[src/rtl/bram16_rr_arbiter.sv]
// Round-robin arbiter sharing the 256x16 port B of a dual-port block RAM between two
// requesters, with registered port-B drive, a tagged read-return pipe and a zero-fill sequencer.
module bram16_rr_arbiter #(
  parameter int                 ADDR_W         = 8,
  parameter int                 DATA_W         = 16,
  parameter bit                 CLEAR_ON_RESET = 1'b0,
  parameter logic [DATA_W-1:0]  CLEAR_VALUE    = 16'h0000
) (
  input  logic              CLK,
  input  logic              RST,
  input  logic              REQ0,
  input  logic              REQ1,
  input  logic              WE0,
  input  logic              WE1,
  input  logic [ADDR_W-1:0] ADDR0,
  input  logic [ADDR_W-1:0] ADDR1,
  input  logic [DATA_W-1:0] WDATA0,
  input  logic [DATA_W-1:0] WDATA1,
  output logic              GNT0,
  output logic              GNT1,
  output logic              RVALID0,
  output logic              RVALID1,
  output logic [DATA_W-1:0] RDATA,
  input  logic              CLR_START,
  output logic              BUSY,
  output logic              ENB,
  output logic              WEB,
  output logic [ADDR_W-1:0] ADDRB,
  output logic [DATA_W-1:0] DIB,
  input  logic [DATA_W-1:0] DOB
);

  typedef enum logic {
    ST_IDLE  = 1'b0,
    ST_CLEAR = 1'b1
  } state_t;

  localparam logic [ADDR_W-1:0] CNT_LAST = '1;
  localparam logic [ADDR_W-1:0] CNT_ONE  = ADDR_W'(1);

  state_t              state_r;
  state_t              state_nxt_s;
  logic [ADDR_W-1:0]   cnt_r;
  logic [ADDR_W-1:0]   cnt_nxt_s;
  logic                ptr_r;
  logic                gnt0_s;
  logic                gnt1_s;
  logic                xfer_s;
  logic                sel_we_s;
  logic [ADDR_W-1:0]   sel_addr_s;
  logic [DATA_W-1:0]   sel_wdata_s;
  logic                tag_valid_r;
  logic                tag_id_r;

  // Fill FSM next state and arbitration; a fill start suppresses any grant that cycle.
  always_comb begin
    state_nxt_s = state_r;
    cnt_nxt_s   = cnt_r;
    gnt0_s      = 1'b0;
    gnt1_s      = 1'b0;
    case (state_r)
      ST_IDLE: begin
        if (CLR_START) begin
          state_nxt_s = ST_CLEAR;
          cnt_nxt_s   = '0;
        end else begin
          // ptr_r = 0 favours requester 0 under contention
          if (REQ0 && (!REQ1 || !ptr_r)) begin
            gnt0_s = 1'b1;
          end else if (REQ1) begin
            gnt1_s = 1'b1;
          end else begin
            gnt0_s = 1'b0;
            gnt1_s = 1'b0;
          end
        end
      end
      ST_CLEAR: begin
        if (cnt_r == CNT_LAST) begin
          state_nxt_s = ST_IDLE;
          cnt_nxt_s   = '0;
        end else begin
          cnt_nxt_s = cnt_r + CNT_ONE;
        end
      end
      default: begin
        state_nxt_s = ST_IDLE;
        cnt_nxt_s   = '0;
      end
    endcase
  end

  // Command selected for the port-B register stage.
  always_comb begin
    xfer_s      = gnt0_s | gnt1_s;
    sel_we_s    = 1'b0;
    sel_addr_s  = '0;
    sel_wdata_s = '0;
    if (gnt1_s) begin
      sel_we_s    = WE1;
      sel_addr_s  = ADDR1;
      sel_wdata_s = WDATA1;
    end else begin
      sel_we_s    = WE0;
      sel_addr_s  = ADDR0;
      sel_wdata_s = WDATA0;
    end
  end

  // Fill FSM state and counter.
  always_ff @(posedge CLK or posedge RST) begin
    if (RST) begin
      state_r <= CLEAR_ON_RESET ? ST_CLEAR : ST_IDLE;
      cnt_r   <= '0;
    end else begin
      state_r <= state_nxt_s;
      cnt_r   <= cnt_nxt_s;
    end
  end

  // Round-robin pointer moves to the requester that lost each transfer.
  always_ff @(posedge CLK or posedge RST) begin
    if (RST) begin
      ptr_r <= 1'b0;
    end else if (xfer_s) begin
      ptr_r <= gnt0_s;
    end else begin
      ptr_r <= ptr_r;
    end
  end

  // Registered port-B drive; address and data hold when the port is idle.
  always_ff @(posedge CLK or posedge RST) begin
    if (RST) begin
      ENB   <= 1'b0;
      WEB   <= 1'b0;
      ADDRB <= '0;
      DIB   <= '0;
    end else if (state_r == ST_CLEAR) begin
      ENB   <= 1'b1;
      WEB   <= 1'b1;
      ADDRB <= cnt_r;
      DIB   <= CLEAR_VALUE;
    end else if (xfer_s) begin
      ENB   <= 1'b1;
      WEB   <= sel_we_s;
      ADDRB <= sel_addr_s;
      DIB   <= sel_wdata_s;
    end else begin
      ENB   <= 1'b0;
      WEB   <= 1'b0;
    end
  end

  // Two-stage read tag: command on the pins, then RAM output register.
  always_ff @(posedge CLK or posedge RST) begin
    if (RST) begin
      tag_valid_r <= 1'b0;
      tag_id_r    <= 1'b0;
      RVALID0     <= 1'b0;
      RVALID1     <= 1'b0;
    end else begin
      tag_valid_r <= xfer_s & ~sel_we_s;
      tag_id_r    <= gnt1_s;
      RVALID0     <= tag_valid_r & ~tag_id_r;
      RVALID1     <= tag_valid_r & tag_id_r;
    end
  end

  assign GNT0  = gnt0_s;
  assign GNT1  = gnt1_s;
  assign BUSY  = (state_r == ST_CLEAR);
  assign RDATA = DOB;

endmodule

[config.mk]
export PLATFORM = ihp-sg13g2
export DESIGN_NAME = bram16_rr_arbiter
export DESIGN_NICKNAME = d
export VERILOG_FILES = /design/src/rtl/bram16_rr_arbiter.sv
export SDC_FILE = /design/constraint.sdc
export NUM_CORES = 1
export LEC_CHECK = 0
export ABC_AREA = 0
export ABC_CLOCK_PERIOD_IN_PS = 3800
export BUFFER_PORTS_ARGS = -buffer_cell sg13g2_buf_2
export CAP_MARGIN = 0
export CORE_MARGIN = 18
export CORE_UTILIZATION = 52
export CTS_BUF_LIST = sg13g2_buf_4 sg13g2_buf_8
export CTS_CLUSTER_SIZE = 7
export DETAILED_ROUTE_END_ITERATION = 7
export GPL_TIMING_DRIVEN = 0
export PLACE_DENSITY = 0.88
export SLEW_MARGIN = 20
export SYNTH_ARGS = -nofsm -noshare
export SYNTH_HDL_FRONTEND = slang
export SYNTH_SLANG_ARGS = --single-unit
[constraint.sdc]
create_clock -name CLK -period 3.8 [get_ports CLK]
set_clock_uncertainty 0.2 [all_clocks]
set_input_delay 0.38 -clock CLK [delete_from_list [all_inputs] [get_ports CLK]]
set_output_delay 0.38 -clock CLK [all_outputs]
set_load 0.005 [all_outputs]
# Word level (Yosys, flattened, before mapping)
# Cells that the tools add are included.
# Widths: inputs -> output; s select.
[totals]
out_inout_bits = 47
input_bits = 71
regBits = 40
wordCells = 50
[op_classes]
addsub = 1
eq_ne = 2
muxes = 24
bitwise_logic = 7
reduce_logical = 5
[op_table]
columns = ["cell", "count"]
rows = [
  ["$mux 16", 3],
  ["$mux 8", 5],
  ["$pmux 8 s2", 1],
  ["$mux 1", 14],
  ["$add 8x1->8 const B", 1],
  ["$eq 8x8->1 const B", 1],
  ["$and 1x1->1", 3],
  ["$not 1->1", 3],
  ["$logic_not 1->1", 2],
  ["$ne 2x2->1 const B", 1],
  ["$pmux 1 s2", 1],
  ["$reduce_bool 2->1", 1],
  ["$logic_and 1x1->1", 1],
  ["$logic_or 1x1->1", 1],
  ["$or 1x1->1", 1],
]

# Longest topological paths before layout
# Gate-level depths: netlist (run 1).
[depth]
ltp_word = 9
mapped_depth = 6
ltp_nobuf = 4

# Least setup slack after synthesis (run 1)
# OpenSTA, ideal clock, no wires.
[synth_timing]
kind = "input to output"
startpoint = "input CLR_START"
endpoint = "output GNT1"
slack_ns = 2.418
path_buffers = 2
cell_stages = 5
t_required_ns = 3.220
arrival_time_ns = 0.802
path_cell_list = "inv_2 > nand3_1 > buf_4 > buf_4 > nor2_1"
[synth_between]
elab_chain_len = 2
[synth_lines]
columns = ["item", "line_no", "text"]
rows = [
  ["start, declared", "24", "input logic CLR_START,"],
  ["$mux 1", "63", "if (CLR_START) begin"],
  ["$mux 1", "61", "case (state_r)"],
  ["end, declared", "20", "output logic GNT1,"],
]
# Every way passes these cells.

# Worst setup path in the final report (run 1)
[layout_timing]
startpoint = "register state_r, in the netlist BUSY"
endpoint = "output GNT0"
[layout_between]
elab_chain_len = 1
[layout_lines]
columns = ["item", "line_no", "text"]
rows = [
  ["start, declared", "41", "state_t state_r;"],
  ["start signal, assigned", "113", "state_r <= CLEAR_ON_RESET ? ST_CLEAR : ST_IDLE;"],
  ["start signal, assigned", "116", "state_r <= state_nxt_s;"],
  ["$mux 1", "61", ""],
  ["end, declared", "19", "output logic GNT0,"],
]
# Every way passes these cells.

==> results of run 1 <==
==> critical path: cells and delay by family (launching register included) <==
kind | cells | cell delay [ps]
and+or+nand+nor | 3 | 270
buffers and inverters | 4 | 520
DFF | 1 | 180
==> power breakdown <==
group / total, mW / internal [mW] / switching (mW)
logic: 0.188 / 0.111 / 0.0771
registers: 0.691 / 0.658 / 0.0333
clock network: 0.174 / 0.0867 / 0.0869
==> kinds of logic (layout without fill, tap and decap cells) <==
kind of cell	count (synthesis)	after routing
AND/OR/NAND/NOR	56	56
AO/OA/AOI/OAI	52	52
buffers and inverters	48	176
flip-flops	40	40
multiplexers	26	26
XOR/XNOR	1	1
==> cell usage in the layout, fill, tap and decap left out <==
cell type  netlist  layout
buf_8            4       4
nor4_1           1       1
inv_2            1       1
and2_1          19      19
a22oi_1          8       8
o21ai_1         18      18
a21oi_2          1       1
nor3_2           1       1
nor2_2           2       2
buf_4            2      11
and4_1           1       1
nand4_1          1       1
nand3_1          7       7
nor2_1           2       2
dfrbpq_1        40      40
nor3_1           1       1
inv_1           21      21
nor2b_1          9       9
xnor2_1          1       1
mux2_1          26      26
a21oi_1          6       6
buf_2            2     103
a21o_1          19      19
nand2_1          7       7
buf_1           18      36
or2_2            1       1
nand2b_1         4       4
==> worst max path at each step <==
stage / startpoint / endpoint / slack (ps) / depth (start not counted)
after global placement: RST / ENB / 2020 / 2
after floorplan: RST / ADDRB[0] / 2320 / 1
after global routing: BUSY / GNT0 / 1890 / 7
after detailed placement: REQ1 / DIB[15] / 1930 / 9
final: BUSY / GNT0 / 2010 / 7
after CTS: BUSY / GNT0 / 2000 / 7
==> through the flow <==
stage	util [%]	setup slack [ps]	total power, mW	hold slack (ps)
2_1_floorplan	-	2320	0.804	25.3
3_3_place_gp	67.2	2020	0.876	28.6
3_5_place_dp	69.0	1930	0.886	30.3
4_1_cts	70.9	2000	1.06	41.4
5_1_grt	70.9	1890	1.09	57.5
6_report	70.9	2010	1.05	43.7
==> per-layer routing <==
metal	track usage, %	wire length [µm]
Metal4	0	114
Metal2	22.0	5130
Metal3	11.9	3750
Metal5	0	0
==> final cells by class <==
type	count	share of cell area, %
sequential	40	38.5
multi-input combinational	135	30.6
timing repair buffer	119	20.6
buffer	26	5.35
clock buffer	9	2.57
inverter	22	2.39
==> flow_summary.ini, run 1 <==
[status]
status = finished clean

[finish]
area_growth_pct = 30.1
regArea_um2 = 1960
nNetsFinal = 424
multi_input_area_um2 = 1560
antenna_cells = 0
top_register = DIB
finish.instance_area_um2 = 5090
fin_cells = 351
fill_cells = 352
top_regs = DIB x16, ADDRB x8, cnt_r x8
largest_reg_flops = 16
post_route_cells_drive_above_1_share_pct = 35.3

[timing]
fmax_mhz = 559
layout_min_cycle_time_ps = 1790
relSlewSlack_pct = 89.4
final-hold-violation-count = 0
tightest_slew_ps = 267
drv_fanout = 0
rsz0062_at_grt = false
final.setup.tns_ps = 0
drv_slew = 0
min_period_over_period_pct = 47.0
setup_viol = 0

[floorplan]
start_util_pct = 54.5
core_um2 = 7190
die_h_um = 123
io_pins = 118
die_x_um = 123
well_tap_count = 0
design.die.area_um2 = 15100
row_count = 22

[route]
drt_iter0_drc = 97
postRouteAntennaNets = 0
drt_drc_violations_left = 0
wl_per_cell_um = 25.6
routed_wl_um = 8990
avgViaCountPerCell = 5.46
drtPass1Iterations = 4
vias = 1916

[synthesis]
ys_warn_count = 1
synth_comb_area_leader = compound AO/OA/AOI/OAI gates
synth_compound_gate_area_share_pct = 14.3
synth.distinct_cells = 27
syn-num-nets = 294
ys.flop_type = dfrbpq_1
synthCells = 223
synth-seq-area-share_pct = 50.1
muxShareOfSynthArea_pct = 12.1
synth_area_leader_cell = dfrbpq_1
synth_xor_area_share_pct = 0.371
synth_top_area_share_pct = 50.1
syn_avg_cell_area_um2 = 17.6
ys_ff_latch = 40
synthSimpleGateAreaFrac_pct = 13.1
synthTopCellsByCount = 40 x dfrbpq_1, 26 x mux2_1, 21 x inv_1
synth_top_cells_by_area = dfrbpq_1 50%, mux2_1 12%, a21o_1 6.2%, and2_1 4.4%, o21ai_1 4.2%
synth.cell_area_um2 = 3910
yosysMostFrequentCell = dfrbpq_1

[min_path]
worstHoldEndpoint = RVALID0
hp-class = register to register
hold_path_startpoint = tag_id_r
min_path_cells = 1

[setup_path]
rr_startpoint = BUSY
rrSetupSlack_ps = 2060
critical_path.slowest_cell = dfrbpq_1
startpoint_type = register
cp.arrival_ps = 1210
worst-setup-path-type = register to output pin
max_stage_delay_ps = 180
cp_cell_sequence = buf_2 > buf_1 > nor2_2 > buf_1 > nand2_1 > nor2_1 > buf_2
worstPathRequired_ps = 3220
cp-end-kind = output pin
cp_max_fo = 8
ff2ff_path_depth = 9
r2r_end = DIB[12]

[global_routing]
grt_overflow = 0
track_usage_pct = 8.13
grt_pass1_vias = 2004
antenna_found_initial = 0
grt_max_degree = 9
grt_pass1_wl_um = 13700

[placed_design]
dp_hpwl_um = 7490
postPlaceCellArea_um2 = 4960
place_congestion = 0.611
place_inst = 342
portBuffers = 101

[pwr]
ir_drop_uv = 3160
powerDensity_nw_per_um2 = 207
leakage_nw = 165

[clock_network]
postCtsHoldBufs = 0
post_cts_resized = 0
cts.reportedPaths.clkPinSlew_ps = 40
cts_setup_buffers = 0
h-tree-depth = 3
cts_inserted_buffers = 9
clockBufferDepth = 2
insertion_delay_ps = 220
cts_sinks = 40
ctsRootBufferMaster = buf_4
tritoncts = done

[run]
max_cap_viol_count = 0
Note: power is estimated with default switching activity, not from simulation.
==> inputs of run 2 (changes only) <==
ABC_AREA = 1   (was 0)
ABC_CLOCK_PERIOD_IN_PS = 1760   (was 3800)
CORE_UTILIZATION = 49   (was 52)
PLACE_DENSITY = 0.83   (was 0.88)
clock period = 1.76 ns   (was 3.8 ns; I/O delays follow)
==> flow_summary.ini, run 2 <==
[status]
status = finished clean

[clock_network]
cts_sinks = 40
cts.reportedPaths.clkPinSlew_ps = 40
cts_inserted_buffers = 9
insertion_delay_ps = 220
h-tree-depth = 3
ctsRootBufferMaster = buf_4
clockBufferDepth = 2
tritoncts = done

[setup_path]
worst-setup-path-type = register to register
cp.arrival_ps = 1550
cp_max_fo = 8
cp-end-kind = register
startpoint_type = register
worstPathRequired_ps = 1670

[route]
drtPass1Iterations = 4
vias = 2381
wl_metal3_um = 4180
wl_metal4_um = 602
routed_wl_um = 10600
topRoutingLayerUsed = Metal4
avgViaCountPerCell = 5.54
drt_drc_violations_left = 0
metal2Wirelength_um = 5850
wl_per_cell_um = 24.7
postRouteAntennaNets = 0
drt_iter0_drc = 161

[global_routing]
grt_pass1_vias = 2317
grt_overflow = 0
grt_pass1_wl_um = 15800
grt_max_degree = 9
track_usage_pct = 9.22
antenna_found_initial = 0

[finish]
post_route_cells_drive_above_1_share_pct = 37.2
area_growth_pct = 38.5
top_regs = DIB x16, ADDRB x8, cnt_r x8
fill_cells = 357
top_register = DIB
layout_commonest_cell = buf_2
largest_reg_flops = 16
antenna_cells = 0
fin_cells = 430
final_util_pct = 70.9
final_cell_mix = 112 x buf_2, 44 x nand2_1, 39 x dfrbpq_1, 39 x o21ai_1, 36 x buf_1
finish.instance_area_um2 = 5560
nNetsFinal = 503

[pwr]
ir_drop_uv = 7420
power.share.switching_pct = 21.8
power_switching_mw = 0.545
powerDensity_nw_per_um2 = 450
leakage_nw = 191
seq_power_share_pct = 63.3
p_clk_share_pct = 15.2
pwr-share-comb_pct = 21.5
internal_power_mw = 1.96

[synthesis]
synth-seq-area-share_pct = 48.8
ys_warn_count = 1
synthCells = 278
synth_top_cells_by_area = dfrbpq_1 49%, o21ai_1 8.8%, nand2_1 8.0%, nand3_1 5.0%, inv_1 4.5%
yosysMostFrequentCell = nand2_1
synth.distinct_cells = 21
synth.cell_area_um2 = 4020
syn-num-nets = 349
ys_ff_latch = 40
synthTopCellsByCount = 44 x nand2_1, 40 x dfrbpq_1, 39 x o21ai_1
ys.flop_type = dfrbpq_1
syn_avg_cell_area_um2 = 14.4
synth_top_area_share_pct = 48.8
synth_area_leader_cell = dfrbpq_1

[floorplan]
die_h_um = 127
core_um2 = 7850
design.die.area_um2 = 16000
die_x_um = 127
well_tap_count = 0
row_count = 23
io_pins = 118
start_util_pct = 51.2

[placed_design]
postPlaceCellArea_um2 = 5090
portBuffers = 101
dp_hpwl_um = 8260
pre_cts_ws_ps = -251
place_inst = 401
place_congestion = 0.574

[timing]
tightest_slew_ps = 247
drv_fanout = 0
layout_min_cycle_time_ps = 1640
relSlewSlack_pct = 90.2
setup_viol = 0
final-hold-violation-count = 0
drv_slew = 0
rsz0062_at_grt = false
layout_setup_ws_ps = 122
fin_hold_ws_ps = 11.3
min_period_over_period_pct = 93.1
fmax_mhz = 611

[min_path]
hp-class = input port to register

[run]
max_cap_viol_count = 0
## run 2: metal layers
layer   vias up  GRT usage (%)
Metal3       87           12.4
Metal4        0         0.0897
Metal1     1202              -
Metal5        -              0
Metal2     1092           26.2
## run 2: what timing repair did
item                                    in CTS  in global routing
pin swaps                                    1                  0
gates cloned                                 0                  0
endpoints found under the hold margin       19                  0
hold buffers                                18                  0
gates resized for setup                      6                  5
setup buffers                                2                  0
endpoints found under the setup margin      27                 17
## run 2: kinds of logic after synthesis
family | share of synthesized area [%]
and+or+nand+nor | 23.0
buffers and inverters | 12.2
AOI/OAI and AO/OA | 16.0
DFF | 48.8
## run 2: worst paths after layout
kind,start,end,slack [ps],cells after the start
worst max-delay path,BUSY,tag_valid_r,120,11
worst min-delay path,WE1,tag_valid_r,10,3
worst max register to register,BUSY,tag_valid_r,120,11
worst min register to register,tag_id_r,RVALID0,60,1
max in group asynchronous,RST,cnt_r[7],680,5
min in group asynchronous,RST,cnt_r[0],100,3
## run 2: area by class of cell
class | count | area, µm² | area share [%]
clock buffers | 9 | 131 | 2.35
plain buffers | 29 | 288 | 5.19
repair buffers | 143 | 1420 | 25.4
inverters | 35 | 201 | 3.62
multi-input cells | 174 | 1570 | 28.1
flip-flops and latches | 40 | 1960 | 35.3
## run 2: power by group through the flow
stage	logic, mW	clock network (mW)	registers [mW]
floorplan	0.281	0	1.59
global placement	0.477	0	1.59
detailed placement	0.505	0	1.60
CTS	0.535	0.387	1.58
global route	0.599	0.425	1.60
finish	0.539	0.381	1.58
## run 2: through the flow
stage / TNS (ps) / total power [mW]
after floorplan: 0 / 1.87
after global placement: 0 / 2.07
after detailed placement: -4810 / 2.10
after CTS: 0 / 2.51
after global routing: 0 / 2.62
final: 0 / 2.50
## run 2: critical path, cell delays in order (launching register included)
cell	delay (ps)
dfrbpq_2	230
inv_4	50
nand2_2	60
nor2b_2	90
buf_8	110
nand2_2	50
buf_8	80
buf_2	110
buf_2	100
buf_1	160
o21ai_1	170
and2_1	110
==> inputs of run 3 (changes only) <==
CTS_CLUSTER_SIZE = not set   (was 7)
GPL_TIMING_DRIVEN = not set   (was 0)
==> flow_summary.ini, run 3 (same netlist as run 2, synthesis figures left out) <==
[timing]
final.setup.tns_ps = 0
fmax_mhz = 614
relSlewSlack_pct = 90.5
drv_fanout = 0
drv_slew = 0
layout_setup_ws_ps = 131
rsz0062_at_grt = false
layout_min_cycle_time_ps = 1630
final-hold-violation-count = 0
setup_viol = 0
tightest_slew_ps = 237
min_period_over_period_pct = 92.6

[run]
max_cap_viol_count = 0

[route]
avgViaCountPerCell = 5.64
drt_drc_violations_left = 0
vias = 2193
postRouteAntennaNets = 0
wl_per_cell_um = 24.3
drtPass1Iterations = 4
drt_iter0_drc = 118
routed_wl_um = 9460

[pwr]
ir_drop_uv = 3630
leakage_nw = 206
pwr-share-comb_pct = 20.3
powerDensity_nw_per_um2 = 481
seq_power_share_pct = 64.2
power.share.switching_pct = 21.7
internal_power_mw = 1.94
power_switching_mw = 0.536
p_clk_share_pct = 15.6

[finish]
fin_cells = 389
largest_reg_flops = 16
area_growth_pct = 28.1
top_regs = DIB x16, ADDRB x8, cnt_r x8
nNetsFinal = 462
top_register = DIB
antenna_cells = 0
multi_input_area_um2 = 1570
post_route_cells_drive_above_1_share_pct = 32.9
fill_cells = 398
regArea_um2 = 1960
layout_commonest_cell = buf_2
final_cell_mix = 86 x buf_2, 44 x nand2_1, 40 x dfrbpq_1

[clock_network]
h-tree-depth = 3
cts.reportedPaths.clkPinSlew_ps = 40
cts_sinks = 40
ctsRootBufferMaster = buf_4
cts_inserted_buffers = 9
insertion_delay_ps = 230
tritoncts = done
clockBufferDepth = 2

[setup_path]
cp-end-kind = output pin
rrSetupSlack_ps = 300
worst-setup-path-type = register to output pin
startpoint_type = register
cp.arrival_ps = 1250
cp_max_fo = 8
worstPathRequired_ps = 1380

[floorplan]
row_count = 23
io_pins = 118
well_tap_count = 0
die_x_um = 127
die_h_um = 127
design.die.area_um2 = 16000
core_um2 = 7850
start_util_pct = 51.2

[global_routing]
use_metal3_pct = 10.1
grtUsagemetal4_pct = 0.209
grt_overflow = 0
gr-max-usage-layer = Metal2
grt_use_metal2_pct = 24.4
grt_pass1_vias = 2127
grt_max_degree = 9
grt_pass1_wl_um = 14100
antenna_found_initial = 0
track_usage_pct = 8.18

[placed_design]
pre_cts_ws_ps = 301
place_inst = 361
portBuffers = 85
dp_hpwl_um = 7370
place_congestion = 0.488

[min_path]
hp-class = input port to register

[status]
status = finished clean
-- run 3: cell count changes in the layout (fill, tap and decap cells not counted) --
cell	change
dlygate4sd3_1	+1
dfrbpq_2	-1
buf_8	-5
buf_2	-26
buf_1	-11
dfrbpq_1	+1
-- run 3: cell type report --
type	instances	area share [%]
Multi-Input combinational cell	174	30.4
Sequential cell	40	38.1
Clock buffer	9	2.54
Inverter	35	3.92
Timing Repair Buffer	131	25.0
-- run 3: path summary, 6_finish.rpt --
kind,from,endpoint,cells past startpoint
max in group asynchronous,RST,ADDRB[3],4
hold reg to reg,tag_valid_r,RVALID1,2
setup / recovery,BUSY,GNT1,8
hold / removal,WDATA1[1],DIB[1],3
setup reg to reg,BUSY,DIB[15],6
min in group asynchronous,RST,DIB[0],2
-- run 3: timing repair --
action                                 CTS  global route
setup endpoints to repair                0             1
hold buffers                            18             1
setup buffers                            0             0
resized for setup                        0             1
endpoints found under the hold margin   19             1
-- run 3: power groups by stage --
stage	clock (mW)	combinational [mW]	sequential, mW
2_1_floorplan	0	0.281	1.59
3_3_place_gp	0	0.462	1.59
3_5_place_dp	0	0.476	1.60
4_1_cts	0.395	0.501	1.59
5_1_grt	0.430	0.564	1.60
6_report	0.385	0.501	1.59
-- run 3: critical path, cell delays in order (launching register included) --
cell	delay (ps)
dfrbpq_1	230
inv_4	70
nand2_2	70
nor2b_2	70
nand2_2	130
buf_1	160
buf_2	150
inv_1	70
buf_2	90
-- run 3: stage by stage --
stage          power, mW  hold slack (ps)  util (%)  cell area, µm²
5_1_grt             2.60             6.51      65.6            5140
4_1_cts             2.48            0.127      65.3            5130
3_3_place_gp        2.06             34.1      59.9            4700
6_report            2.47             12.3      65.6            5140
3_5_place_dp        2.08             48.4      59.9            4700
2_1_floorplan       1.87             27.4         -            4020
-- run 3: routing by layer --
metal | wire [µm] | share of wire (%)
Metal3 | 3460 | 37
Metal2 | 5500 | 58
Metal4 | 498 | 5.3
Metal5 | 0 | 0
